`src/rtl/pattern_scan_ctrl.sv`:
```
// Word-to-serial sequencing controller for an overlapping 4-bit pattern detector.
// Words are accepted in IDLE, shifted out MSB-first, then a one-cycle DONE pulse.
module pattern_scan_ctrl #(
    parameter int WORD_W = 8,
    parameter int CNT_W  = 4
) (
    input  logic              clk,
    input  logic              n_rst,
    input  logic              clear,
    input  logic              cfg_load,
    input  logic [3:0]        cfg_pattern,
    input  logic              in_valid,
    output logic              in_ready,
    input  logic [WORD_W-1:0] in_data,
    output logic              busy,
    output logic              done,
    output logic              match,
    output logic [CNT_W-1:0]  match_count
);

    localparam int IDX_W = $clog2(WORD_W);

    typedef enum logic [1:0] {
        ST_IDLE,
        ST_SHIFT,
        ST_DONE
    } state_t;

    state_t             state;
    logic [WORD_W-1:0]  sreg;
    logic [IDX_W-1:0]   bit_idx;
    logic [2:0]         hist;
    logic [1:0]         fill;
    logic [3:0]         pattern;
    logic               bit_in;
    logic               match_now;

    assign bit_in    = sreg[WORD_W-1];
    assign match_now = (fill == 2'd3) && ({hist, bit_in} == pattern);

    assign in_ready = (state == ST_IDLE);
    assign busy     = (state != ST_IDLE);

    always_ff @(posedge clk or negedge n_rst) begin
        if (!n_rst) begin
            state       <= ST_IDLE;
            sreg        <= '0;
            bit_idx     <= '0;
            hist        <= '0;
            fill        <= '0;
            pattern     <= 4'b1101;
            match       <= 1'b0;
            done        <= 1'b0;
            match_count <= '0;
        end else if (clear) begin
            // pattern is deliberately kept across a flush
            state       <= ST_IDLE;
            bit_idx     <= '0;
            hist        <= '0;
            fill        <= '0;
            match       <= 1'b0;
            done        <= 1'b0;
            match_count <= '0;
        end else begin
            match <= 1'b0;
            done  <= 1'b0;
            case (state)
                ST_IDLE: begin
                    if (cfg_load) begin
                        pattern <= cfg_pattern;
                        hist    <= '0;
                        fill    <= '0;
                    end
                    if (in_valid) begin
                        sreg    <= in_data;
                        bit_idx <= '0;
                        state   <= ST_SHIFT;
                    end
                end
                ST_SHIFT: begin
                    sreg <= {sreg[WORD_W-2:0], 1'b0};
                    hist <= {hist[1:0], bit_in};
                    if (fill != 2'd3) fill <= fill + 2'd1;
                    if (match_now) begin
                        match <= 1'b1;
                        if (match_count != '1) match_count <= match_count + CNT_W'(1);
                    end
                    if (bit_idx == IDX_W'(WORD_W - 1)) begin
                        state <= ST_DONE;
                        done  <= 1'b1;
                    end else begin
                        bit_idx <= bit_idx + IDX_W'(1);
                    end
                end
                ST_DONE: state <= ST_IDLE;
                default: state <= ST_IDLE;
            endcase
        end
    end

endmodule

```
`config.mk`:
```
export PLATFORM = ihp-sg13g2
export DESIGN_NAME = pattern_scan_ctrl
export DESIGN_NICKNAME = d
export VERILOG_FILES = /design/src/rtl/pattern_scan_ctrl.sv
export SDC_FILE = /design/constraint.sdc
export NUM_CORES = 1
export LEC_CHECK = 0
export ABC_AREA = 1
export BUFFER_PORTS_ARGS = -buffer_cell sg13g2_buf_2
export CORE_ASPECT_RATIO = 0.8
export CORE_MARGIN = 17
export CORE_UTILIZATION = 30
export DETAILED_ROUTE_END_ITERATION = 7
export REMOVE_ABC_BUFFERS = 1
export SKIP_CTS_REPAIR_TIMING = 1
export SLEW_MARGIN = 30
export SYNTH_ARGS = -nofsm -noshare
export SYNTH_HDL_FRONTEND = slang
export SYNTH_SLANG_ARGS = --single-unit
```
`constraint.sdc`:
```
create_clock -name clk -period 2.6 [get_ports clk]
set_input_delay 0.26 -clock clk [delete_from_list [all_inputs] [get_ports clk]]
set_output_delay 0.26 -clock clk [all_outputs]
set_load 0.1 [all_outputs]
```
== Word-level counts from Yosys, hierarchy flattened ==
Cells that the tools add are included.

* Word-level logic and storage cells: 67
* Flip-flop bits (word level): 28
* Input port bits: 17

* Muxes and demuxes: 27
* Reductions and logical operators: 15
* Equal/unequal tests: 12
* $add $sub $neg: 3
* Bitwise operators: 1

{| class="wikitable"
|+ Operator list
! operator !! count
|-
| two-way mux 4 bit || 4
|-
| one-hot mux 8 bit (2 select lines) || 1
|-
| two-way mux 3 bit || 5
|-
| inequality test 3 bit (second input constant) || 5
|-
| AND reduction 3 bit || 5
|-
| two-way mux 2 bit || 6
|-
| one-hot mux 3 bit (2 select lines) || 2
|-
| nonzero test 2 bit || 5
|-
| two-way mux 8 bit || 1
|-
| one-hot mux 2 bit (2 select lines) || 2
|-
| two-way mux 1 bit || 6
|-
| adder 4 x 1 -> 4 bit (second input constant) || 1
|-
| == test 4 bit || 1
|-
| inequality test 2 bit (second input constant) || 2
|-
| inequality test 4 bit (second input constant) || 1
|-
| AND reduction 2 bit || 2
|-
| adder 3 x 1 -> 3 bit (second input constant) || 1
|-
| == test 3 bit (second input constant) || 1
|-
| nonzero test 3 bit || 1
|-
| adder 2 x 1 -> 2 bit (second input constant) || 1
|-
| == test 2 x 1 -> 1 bit (second input constant) || 1
|-
| == test 2 bit (second input constant) || 1
|-
| zero test 2 bit || 1
|-
| logical AND 1 bit || 1
|-
| NOT 1 bit || 1
|}

== Longest topological paths before layout ==
Gate-level depths: netlist (run 1).

* Depth after elaboration: 5
* Depth in mapped cells: 8
* Gate-level depth less buffers: 8

== Least setup slack after synthesis (run 1) ==
Ideal clock, no wire load.

* Path kind: reg-to-reg
* Start point: register state[1]
* End point: register pattern[1]
* Setup time: 0.118 ns
* Period minus slack after synthesis: 1.598 ns
* Slack: 1.002 ns
* Path buffers: 0
* Arrival time: 1.480 ns
* Cell stages (with the launch flop): 6
* Cell sequence: dfrbpq_1 -> nor2_2 -> inv_1 -> nor2_1 -> nand2_2 -> mux2_1

* Cells in the longest elaborated chain, start to end: 2

{| class="wikitable"
|+ RTL lines
! item !! line !! source
|-
| start, declared || 29 || <nowiki>state_t state;</nowiki>
|-
| start signal, assigned || 46 || <nowiki>state <= ST_IDLE;</nowiki>
|-
| start signal, assigned || 57 || <nowiki>state <= ST_IDLE;</nowiki>
|-
| start signal, assigned || 77 || <nowiki>state <= ST_SHIFT;</nowiki>
|-
| zero test 2 bit || n/a ||
|-
| via in_ready || 13 || <nowiki>output logic in_ready,</nowiki>
|-
| AND reduction 3 bit (no line) || n/a ||
|-
| end signal, assigned || 70 || <nowiki>pattern <= cfg_pattern;</nowiki>
|-
| end, declared || 34 || <nowiki>logic [3:0] pattern;</nowiki>
|}

The timed path passes the listed nets, and every way through them passes these cells.
A chain may end at the register's enable or synchronous reset.

== Worst setup path after layout (run 1) ==
* Start point: register state[0]
* End point: register sreg[0]

* Cells in the longest elaborated chain, start to end: 3
* Elaborated cells on any way between the ends: 6
* Classes of those cells: eq/ne: 2; mux: 1; reduce/logical: 3

{| class="wikitable"
|+ RTL lines
! item !! line !! source
|-
| == test 2 x 1 -> 1 bit or zero test 2 bit (tied branches) || 67 || <nowiki>case (state)</nowiki>
|-
| nonzero test 2 bit (no line) or inequality test 2 bit (tied branches) || n/a ||
|-
| AND reduction 3 bit (no line) || n/a ||
|-
| end signal, assigned || 75 || <nowiki>sreg <= in_data;</nowiki>
|-
| end signal, assigned || 81 || <nowiki>sreg <= {sreg[WORD_W-2:0], 1'b0};</nowiki>
|-
| end, declared || 30 || <nowiki>logic [WORD_W-1:0] sreg;</nowiki>
|}

Several ways; a longest one is shown, not always the timed one.

==> results of run 1 <==
==> sequential cells by signal (all words and copies together) (netlist names), 2 cells and up <==
signal       cells
sreg             8
match_count      4
pattern          4
bit_idx          3
hist             3
fill             2
state            2
==> stage by stage <==
stage	setup WS (ns)	hold WS, ns	util (%)	instance area [sq um]	std cells
detailed placement	1.39	0.291	34.1	2760	196
finish	1.49	0.203	35.0	2830	201
CTS	1.48	0.196	35.0	2830	201
global placement	1.41	0.289	34.1	2760	196
global route	1.35	0.191	35.0	2830	201
floorplan	1.00	0.272	-	2490	165
==> logic make-up after synthesis <==
kind of cell,after synthesis
AO/OA/AOI/OAI,34
flip-flops,28
multiplexers,1
AND/OR/NAND/NOR,74
XOR/XNOR,4
buffers and inverters,27
==> cells in the mapped netlist <==
cell      instances  area [sq um]
o21ai_1          24           218
nor3_1            3          27.2
nand3_1           7          63.5
nand3b_1          1          12.7
nand2b_1          1          9.07
nor2b_2           1          12.7
nor2_2            2          21.8
buf_2             1          9.07
xnor2_1           2          29.0
nor2b_1           3          27.2
and2_1            2          18.1
buf_4             1          14.5
nand2_2           3          32.7
mux2_1            1          18.1
xor2_1            2          29.0
buf_1             1          7.26
nand2_1          37           269
nor2_1           14           102
dfrbpq_1         28          1370
inv_1            23           125
a21oi_1          10          90.7
inv_4             1          10.9
==> cells in the final DEF, fill, tap and decap left out <==
cell type	count
buf_4	5
mux2_1	1
buf_2	24
xnor2_1	2
nand2_2	3
o21ai_1	24
inv_1	23
nor3_1	3
buf_1	7
nand2b_1	1
nand3_1	7
nor2b_1	3
nor2b_2	1
nand2_1	37
a21oi_1	10
nor2_1	14
and2_1	2
nand3b_1	1
dfrbpq_1	28
inv_4	1
nor2_2	2
xor2_1	2
==> layer usage <==
metal,track usage [%],up-vias,part of all wire (%)
Metal5,0,-,0
Metal4,0,0,0.63
Metal3,6.58,6,49
Metal2,7.46,430,50
Metal1,-,621,-
==> power by group <==
group / total (uW) / switching, uW / internal [uW]
combinational: 125 / 74.2 / 50.4
clock: 156 / 84.5 / 71.1
sequential: 670 / 21.1 / 649
total: 950 / 180 / 770
==> worst max-delay path, stage by stage (launching register included) <==
cell and delay [ns]:
dfrbpq_1 0.25, inv_1 0.05, a21oi_1 0.09, and2_1 0.13
buf_1 0.14, buf_1 0.18, nand3_1 0.10, o21ai_1 0.05
==> path summary, 6_finish.rpt <==
kind / slack (ns) / to / cells after the start / from
max: 1.49 / sreg[0] / 7 / state[0]
min: 0.20 / pattern[2] / 2 / cfg_pattern[2]
max reg2reg: 1.49 / sreg[0] / 7 / state[0]
min reg2reg: 0.30 / match_count[2] / 2 / match_count[2]
max in group asynchronous: 1.76 / match / 3 / n_rst
min in group asynchronous: 0.30 / sreg[2] / 1 / n_rst
==> layout make-up <==
| type | count | share of cell area, % |
|---|---|---|
| multi-input cells | 113 | 34.6 |
| flip-flops and latches | 28 | 48.5 |
| clock buffers | 5 | 2.57 |
| inverters | 24 | 4.81 |
| repair buffers | 31 | 9.49 |
==> results.json, run 1 <==
{
  "gpl.final_weighted_congestion": 0.491,
  "critical_path_required_ns": 2.67,
  "hpwl_um": 3090,
  "drt_iter0_drc": 78,
  "fin_skew_ns": 0.00198,
  "cts.sinks": 28,
  "synth_compound_area_share_pct": 12.2,
  "antenna_found_initial": 0,
  "synthSimpleGateAreaFrac_pct": 23.6,
  "hold_viol_final": 0,
  "timing.final.crit_share_pct": 42.7,
  "yosys-mux-area-fraction_pct": 0.720,
  "syn_area_per_cell_sq_um": 15.0,
  "synth_warnings": 1,
  "cts_tree": "built",
  "rows": 21,
  "dieWidth_um": 136,
  "final-seq-area_sq_um": 1370,
  "syn_area_sq_um": 2520,
  "p_total_uw": 950,
  "power_density_nw_per_um2": 336,
  "synth-seq-area-share_pct": 54.5,
  "grt_max_degree": 9,
  "wl_metal4_um": 24,
  "worstSetupPathType": "reg2reg",
  "antenna_left": 0,
  "htree_levels": 2,
  "metal2Wirelength_um": 1910,
  "path_max_fanout": 8,
  "drive_gt1_share_pct": 17.9,
  "clk_pin_slew_worst_paths_ns": 0.05,
  "grt_pass1_vias": 1110,
  "routedWlPerCell_um": 19.0,
  "die_h_um": 116,
  "max_slew_margin_pct": 91.0,
  "grt_use_total_pct": 3.50,
  "synth.distinct_cells": 22,
  "ioPinCount": 25,
  "clock-root-buffer": "buf_4",
  "cts-buffers-inserted": 5,
  "fmax_mhz": 901,
  "route.detailed.drc": 0,
  "rsz0062_at_grt": "false",
  "finalMaxSlewViolations": 0,
  "status": "completed",
  "arrival_ns": 1.18,
  "dr.pass1.iters": 4,
  "finalSetupTns_ns": 0,
  "design.die.area_sq_um": 15800,
  "fillers": 536,
  "tapCellCount": 0,
  "start_util_pct": 31.2,
  "worstSkewPairLatency_ns": 0.19,
  "drt-vias-per-instance": 5.26,
  "setup_viol": 0,
  "multi_input_area_sq_um": 980,
  "grt_pass1_wl_um": 6260,
  "synthXorXnorAreaFrac_pct": 2.31,
  "core_area_sq_um": 8080,
  "wl_metal3_um": 1890,
  "peakVddDrop_mv": 2.80,
  "max_cap_violations": 0,
  "num_vias": 1057,
  "synth_comb_area_leader": "simple AND/OR/NAND/NOR gates",
  "numPortBuffers": 24,
  "cts_buffer_depth": 2,
  "syn2layout_area_growth_pct": 12.3,
  "critPathLaunchType": "flip-flop",
  "postSynthCellCount": 168,
  "ys_ff_latch": 28,
  "hp-class": "in2reg",
  "fin_nets": 220,
  "diodes": 0,
  "total_leakage_power_uw": 0.337,
  "period_needed_ns": 1.11,
  "worst_slew_pin_slew_ns": 0.227,
  "fanout_violations": 0,
  "overflow": 0,
  "wl_um": 3830,
  "endpoint_kind": "flip-flop"
}
(Power assumes the default switching activity.)
==> inputs of run 2 (changes only) <==
--- a/config.mk
+++ b/config.mk
@@ -5,7 +5,7 @@
 export SDC_FILE = /design/constraint.sdc
 export NUM_CORES = 1
 export LEC_CHECK = 0
-export ABC_AREA = 1
+export ABC_AREA = 0
 export BUFFER_PORTS_ARGS = -buffer_cell sg13g2_buf_2
 export CORE_ASPECT_RATIO = 0.8
 export CORE_MARGIN = 17
==> constraint.sdc (replaced) <==
create_clock -name clk -period 1 [get_ports clk]
set_input_delay 0.1 -clock clk [delete_from_list [all_inputs] [get_ports clk]]
set_output_delay 0.1 -clock clk [all_outputs]
set_load 0.1 [all_outputs]
==> run 2 against run 1 <==
Effect of this change: final cell count down 21%; wire length up 3.2%; critical path depth decreased by 3; flip-flop and latch count did not move; critical endpoint is now match_count[2]; largest power group unchanged; sequential power grew to 2.5 times the previous value; area after synthesis down 5.2%; synthesized cell count decreased by 26%; total power up 150%; sequential share of layout area grew 1.4 points; via count is 8.1% lower; combinational power rose by 98%.
==> results.json, run 2 <==
{
  "tapCellCount": 0,
  "hold_end": "pattern[2]",
  "clock-root-buffer": "buf_4",
  "largest_register": "sreg",
  "cts_tree": "built",
  "critPathLaunchType": "flip-flop",
  "worstSkewPairLatency_ns": 0.20,
  "diodes": 0,
  "gpl.final_weighted_congestion": 0.462,
  "finalSetupTns_ns": 0,
  "place_ws_ns": 0.0536,
  "syn_area_per_cell_sq_um": 19.3,
  "crit_family": "simple AND/OR/NAND/NOR gates",
  "largest_reg_flops": 8,
  "status": "completed",
  "power_density_nw_per_um2": 851,
  "r2r_start": "hist[0]",
  "peakVddDrop_mv": 3.38,
  "postSynthCellCount": 124,
  "period_needed_ns": 0.931,
  "hp-class": "in2reg",
  "drive_gt1_share_pct": 22.6,
  "antenna_left": 0,
  "hpwl_um": 3140,
  "arrival_ns": 1.01,
  "yosysMostFrequentCell": "dfrbpq_1",
  "path_max_fanout": 7,
  "grt_use_total_pct": 3.87,
  "setup_ws_ns": 0.0692,
  "synth_top_area_share_pct": 57.5,
  "grt_max_degree": 9,
  "cts.sinks": 28,
  "p_total_uw": 2340,
  "rsz0062_at_grt": "false",
  "dr.pass1.iters": 3,
  "dieWidth_um": 134,
  "wl_um": 3950,
  "antenna_found_initial": 0,
  "worstHoldStart": "cfg_pattern[2]",
  "max_slew_margin_pct": 90.0,
  "grt_pass1_wl_um": 6450,
  "grt_pass1_vias": 1004,
  "hold_viol_final": 0,
  "fin_skew_ns": 0.00336,
  "hold_path_depth": 2,
  "final_common_cell": "dfrbpq_1",
  "htree_levels": 2,
  "crit_buf_inv": 0,
  "holdWs_ns": 0.0422,
  "worst_slew_pin_slew_ns": 0.252,
  "numPortBuffers": 24,
  "routedWlPerCell_um": 24.8,
  "fin_util_pct": 36.7,
  "drt_iter0_drc": 59,
  "core_area_sq_um": 7510,
  "ys_ff_latch": 28,
  "fin_nets": 178,
  "timing.final.crit_share_pct": 93.1,
  "route.detailed.drc": 0,
  "overflow": 0,
  "layout_common_cells": "dfrbpq_1, buf_2, mux2_1",
  "reg_top3": "sreg: 8 flops, match_count: 4 flops, pattern: 4 flops",
  "clk_pin_slew_worst_paths_ns": 0.05,
  "crit_chain": "xor2_1, nor3_2, nand3_1, mux2_1",
  "r2r_slack_ns": 0.07,
  "ys_top_cells_by_count": "dfrbpq_1, mux2_1, o21ai_1, inv_1, nand2_1",
  "cts_buffer_depth": 2,
  "rows": 20,
  "fmax_mhz": 1070,
  "num_vias": 971,
  "max_stage_delay_ns": 0.21,
  "syn2layout_area_growth_pct": 15.3,
  "synth_top_cell_by_area": "dfrbpq_1",
  "die_h_um": 114,
  "max_cap_violations": 0,
  "design.die.area_sq_um": 15200,
  "synth_area_leaders": "dfrbpq_1, mux2_1, o21ai_1",
  "worstSetupPathType": "reg2reg",
  "synth-seq-area-share_pct": 57.5,
  "synth_warnings": 1,
  "start_util_pct": 31.8,
  "critPathSlowestCell": "dfrbpq_1",
  "finalMaxSlewViolations": 0,
  "reg2reg_depth": 4,
  "fanout_violations": 0,
  "endpoint_kind": "flip-flop",
  "ioPinCount": 25,
  "setup_viol": 0,
  "synthFlopType": "dfrbpq_1",
  "total_leakage_power_uw": 0.311,
  "cts-buffers-inserted": 5,
  "critical_path_required_ns": 1.08,
  "r2r_end": "match_count[2]",
  "synth.distinct_cells": 22,
  "drt-vias-per-instance": 6.11,
  "syn_area_sq_um": 2390
}
## run 2: cell types whose count changed in the layout (fill, tap and decap cells not counted), moves of 6 or more
cell	before	now
inv_1	23	8
a22oi_1	0	6
nor2_1	14	7
mux2_1	1	15
o21ai_1	24	10
nand2_1	37	8
## run 2: cell families (layout without fill, tap and decap cells)
logic type	count (synthesis)	in the layout	synth area share [%]
buffers and inverters	12	47	3.04
XOR/XNOR	4	4	2.43
AO/OA/AOI/OAI	24	24	9.72
AND/OR/NAND/NOR	41	41	16.0
multiplexers	15	15	11.4
flip-flops	28	28	57.5
## run 2: metrics by stage
step	cell area (sq um)	std cells
6_report	2750	159
5_1_grt	2750	159
4_1_cts	2740	159
3_5_place_dp	2670	154
3_3_place_gp	2670	154
2_1_floorplan	2360	120
## run 2: routing by layer
| metal | part of all wire, % | vias up | GRT usage, % | wire [um] |
|---|---|---|---|---|
| Metal1 | - | 529 | - | - |
| Metal3 | 48 | 11 | 6.32 | 1900 |
| Metal5 | 0 | - | 0 | 0 |
| Metal4 | 1.3 | 0 | 0 | 51 |
| Metal2 | 51 | 431 | 9.56 | 2000 |
## run 2: where the power goes
group | total, uW | internal, uW | switching (uW)
registers | 1690 | 1650 | 46.7
logic | 247 | 128 | 119
clock network | 406 | 185 | 220
## run 2: how the worst max path moves through the flow
| stage | from | to | slack [ns] | cells past startpoint |
|---|---|---|---|---|
| global placement | state[0] | match_count[2] | 0.08 | 4 |
| global route | hist[0] | match_count[2] | 0.006 | 4 |
| finish | hist[0] | match_count[2] | 0.07 | 4 |
| floorplan | state[1] | pattern[1] | -0.49 | 4 |
| CTS | state[0] | in_ready | 0.03 | 3 |
| detailed placement | state[0] | match_count[2] | 0.05 | 4 |
## run 2: final cells by class
class,instances,area [sq um]
Clock buffer,5,72.6
Fill cell,473,4760
Inverter,8,43.5
Multi-Input combinational cell,84,943
Sequential cell,28,1370
Timing Repair Buffer,34,321
==> inputs of run 3 (changes only) <==
--- a/config.mk
+++ b/config.mk
@@ -8,9 +8,10 @@
 export ABC_AREA = 0
 export BUFFER_PORTS_ARGS = -buffer_cell sg13g2_buf_2
 export CORE_ASPECT_RATIO = 0.8
-export CORE_MARGIN = 17
 export CORE_UTILIZATION = 30
+export CTS_CLUSTER_DIAMETER = 80
 export DETAILED_ROUTE_END_ITERATION = 7
+export GPL_TIMING_DRIVEN = 0
 export REMOVE_ABC_BUFFERS = 1
 export SKIP_CTS_REPAIR_TIMING = 1
 export SLEW_MARGIN = 30
==> run 3 against run 2 <==
Effect of this change: count of clock-buffer cells in the layout did not move; combinational power barely moved; worst hold slack improved by 0.0034 ns; die area rose by 1.6%; critical path type unchanged; via count rose by 2.4%; fmax fell by 2.0%; critical path depth did not move; first-iteration DRC count fell by 3.4%; global-route usage barely moved; wire length rose by 3.3%.
==> results.json, run 3 (synthesis results as in run 2) <==
{
  "status": "completed",
  "final_common_cell": "dfrbpq_1",
  "dp.cells": 152,
  "overflow": 0,
  "drt_iter0_drc": 57,
  "htree_levels": 2,
  "critical_path_required_ns": 1.08,
  "endpoint_kind": "flip-flop",
  "fin_cells": 163,
  "routedWlPerCell_um": 25.0,
  "setup_viol": 0,
  "antenna_left": 0,
  "cts_tree": "built",
  "tapCellCount": 0,
  "rows": 20,
  "cts_buffer_depth": 2,
  "critPathLaunchType": "flip-flop",
  "arrival_ns": 1.03,
  "grt_use_total_pct": 3.87,
  "wl_um": 4080,
  "fanout_violations": 0,
  "grtUsagemetal2_pct": 10.1,
  "path_max_fanout": 7,
  "gpl.final_weighted_congestion": 0.457,
  "grt_max_degree": 9,
  "clk_pin_slew_worst_paths_ns": 0.05,
  "timing.final.crit_share_pct": 95.0,
  "peakVddDrop_mv": 5.03,
  "fmax_mhz": 1050,
  "fin_util_pct": 37.1,
  "worst_slew_pin_slew_ns": 0.263,
  "numPortBuffers": 24,
  "cts-buffers-inserted": 5,
  "total_leakage_power_uw": 0.306,
  "largest_reg_flops": 8,
  "reg_top3": "sreg: 8 flops, match_count: 4 flops, pattern: 4 flops",
  "dieWidth_um": 135,
  "ioPinCount": 25,
  "max_cap_violations": 0,
  "final_area_sq_um": 2780,
  "period_needed_ns": 0.950,
  "clock-root-buffer": "buf_4",
  "diodes": 0,
  "drive_gt1_share_pct": 23.3,
  "num_vias": 994,
  "die_h_um": 115,
  "route.detailed.drc": 0,
  "hold_viol_final": 0,
  "globalRoutemetal3Util_pct": 5.95,
  "antenna_found_initial": 0,
  "grt_pass1_wl_um": 6490,
  "worstSkewPairLatency_ns": 0.19,
  "fin_nets": 182,
  "largest_register": "sreg",
  "fin_skew_ns": 0.00557,
  "cts.sinks": 28,
  "finalMaxSlewViolations": 0,
  "worstSetupPathType": "reg2reg",
  "syn2layout_area_growth_pct": 16.6,
  "layout_common_cells": "dfrbpq_1, buf_2, mux2_1",
  "drt-vias-per-instance": 6.10,
  "start_util_pct": 31.8,
  "placed_cell_area_sq_um": 2630,
  "dr.pass1.iters": 4,
  "hpwl_um": 3220,
  "hp-class": "in2reg",
  "grt_pass1_vias": 1031,
  "power_density_nw_per_um2": 845,
  "grt-busiest-layer": "Metal2",
  "grt_use_metal4_pct": 0,
  "max_slew_margin_pct": 89.5,
  "design.die.area_sq_um": 15500,
  "core_area_sq_um": 7510
}
-- run 3: cell types whose count changed in the layout (fill, tap and decap cells not counted), sizes merged --
cell,change
buf,+4
-- run 3: final cells by class --
type	count	area (sq um)
Timing Repair Buffer	38	341
Clock buffer	5	72.6
Multi-Input combinational cell	84	951
Sequential cell	28	1380
Inverter	8	43.5
Fill cell	485	4730
-- run 3: where the power goes --
group	switching, uW	internal [uW]	total (uW)
Sequential	46.2	1650	1690
Clock	226	185	411
Combinational	122	128	250
-- run 3: worst paths after layout --
| path | end | cells after the start | slack [ns] | start |
|---|---|---|---|---|
| setup / recovery | match_count[2] | 4 | 0.05 | state[0] |
| hold / removal | pattern[0] | 2 | 0.05 | cfg_pattern[0] |
| setup reg to reg | match_count[2] | 4 | 0.05 | state[0] |
| hold reg to reg | pattern[0] | 2 | 0.30 | pattern[0] |
| max in group asynchronous | sreg[4] | 3 | 0.40 | n_rst |
| min in group asynchronous | match_count[3] | 2 | 0.26 | n_rst |
-- run 3: worst max-delay path: stages (launching register included) --
cell      delay [ns]
dfrbpq_2        0.23
nor2b_2         0.15
and4_1          0.20
nand3_1         0.11
mux2_1          0.15
-- run 3: per-layer routing --
| layer | vias to the layer above | routed length, um | part of all wire, % |
|---|---|---|---|
| Metal2 | 447 | 2190 | 54 |
| Metal3 | 13 | 1800 | 44 |
| Metal1 | 534 | - | - |
| Metal4 | 0 | 84 | 2.1 |
| Metal5 | - | 0 | 0 |
-- run 3: metrics by stage --
| stage | power, uW | setup WS (ns) | hold WS (ns) | setup TNS [ns] |
|---|---|---|---|---|
| floorplan | 1860 | -0.487 | 0.153 | -2.81 |
| global placement | 1930 | -0.347 | 0.244 | -3.02 |
| detailed placement | 1950 | -0.179 | 0.251 | -1.13 |
| CTS | 2360 | -0.179 | 0.0386 | -1.17 |
| global route | 2440 | -0.00283 | 0.0384 | -0.00283 |
| finish | 2350 | 0.0499 | 0.0456 | 0 |
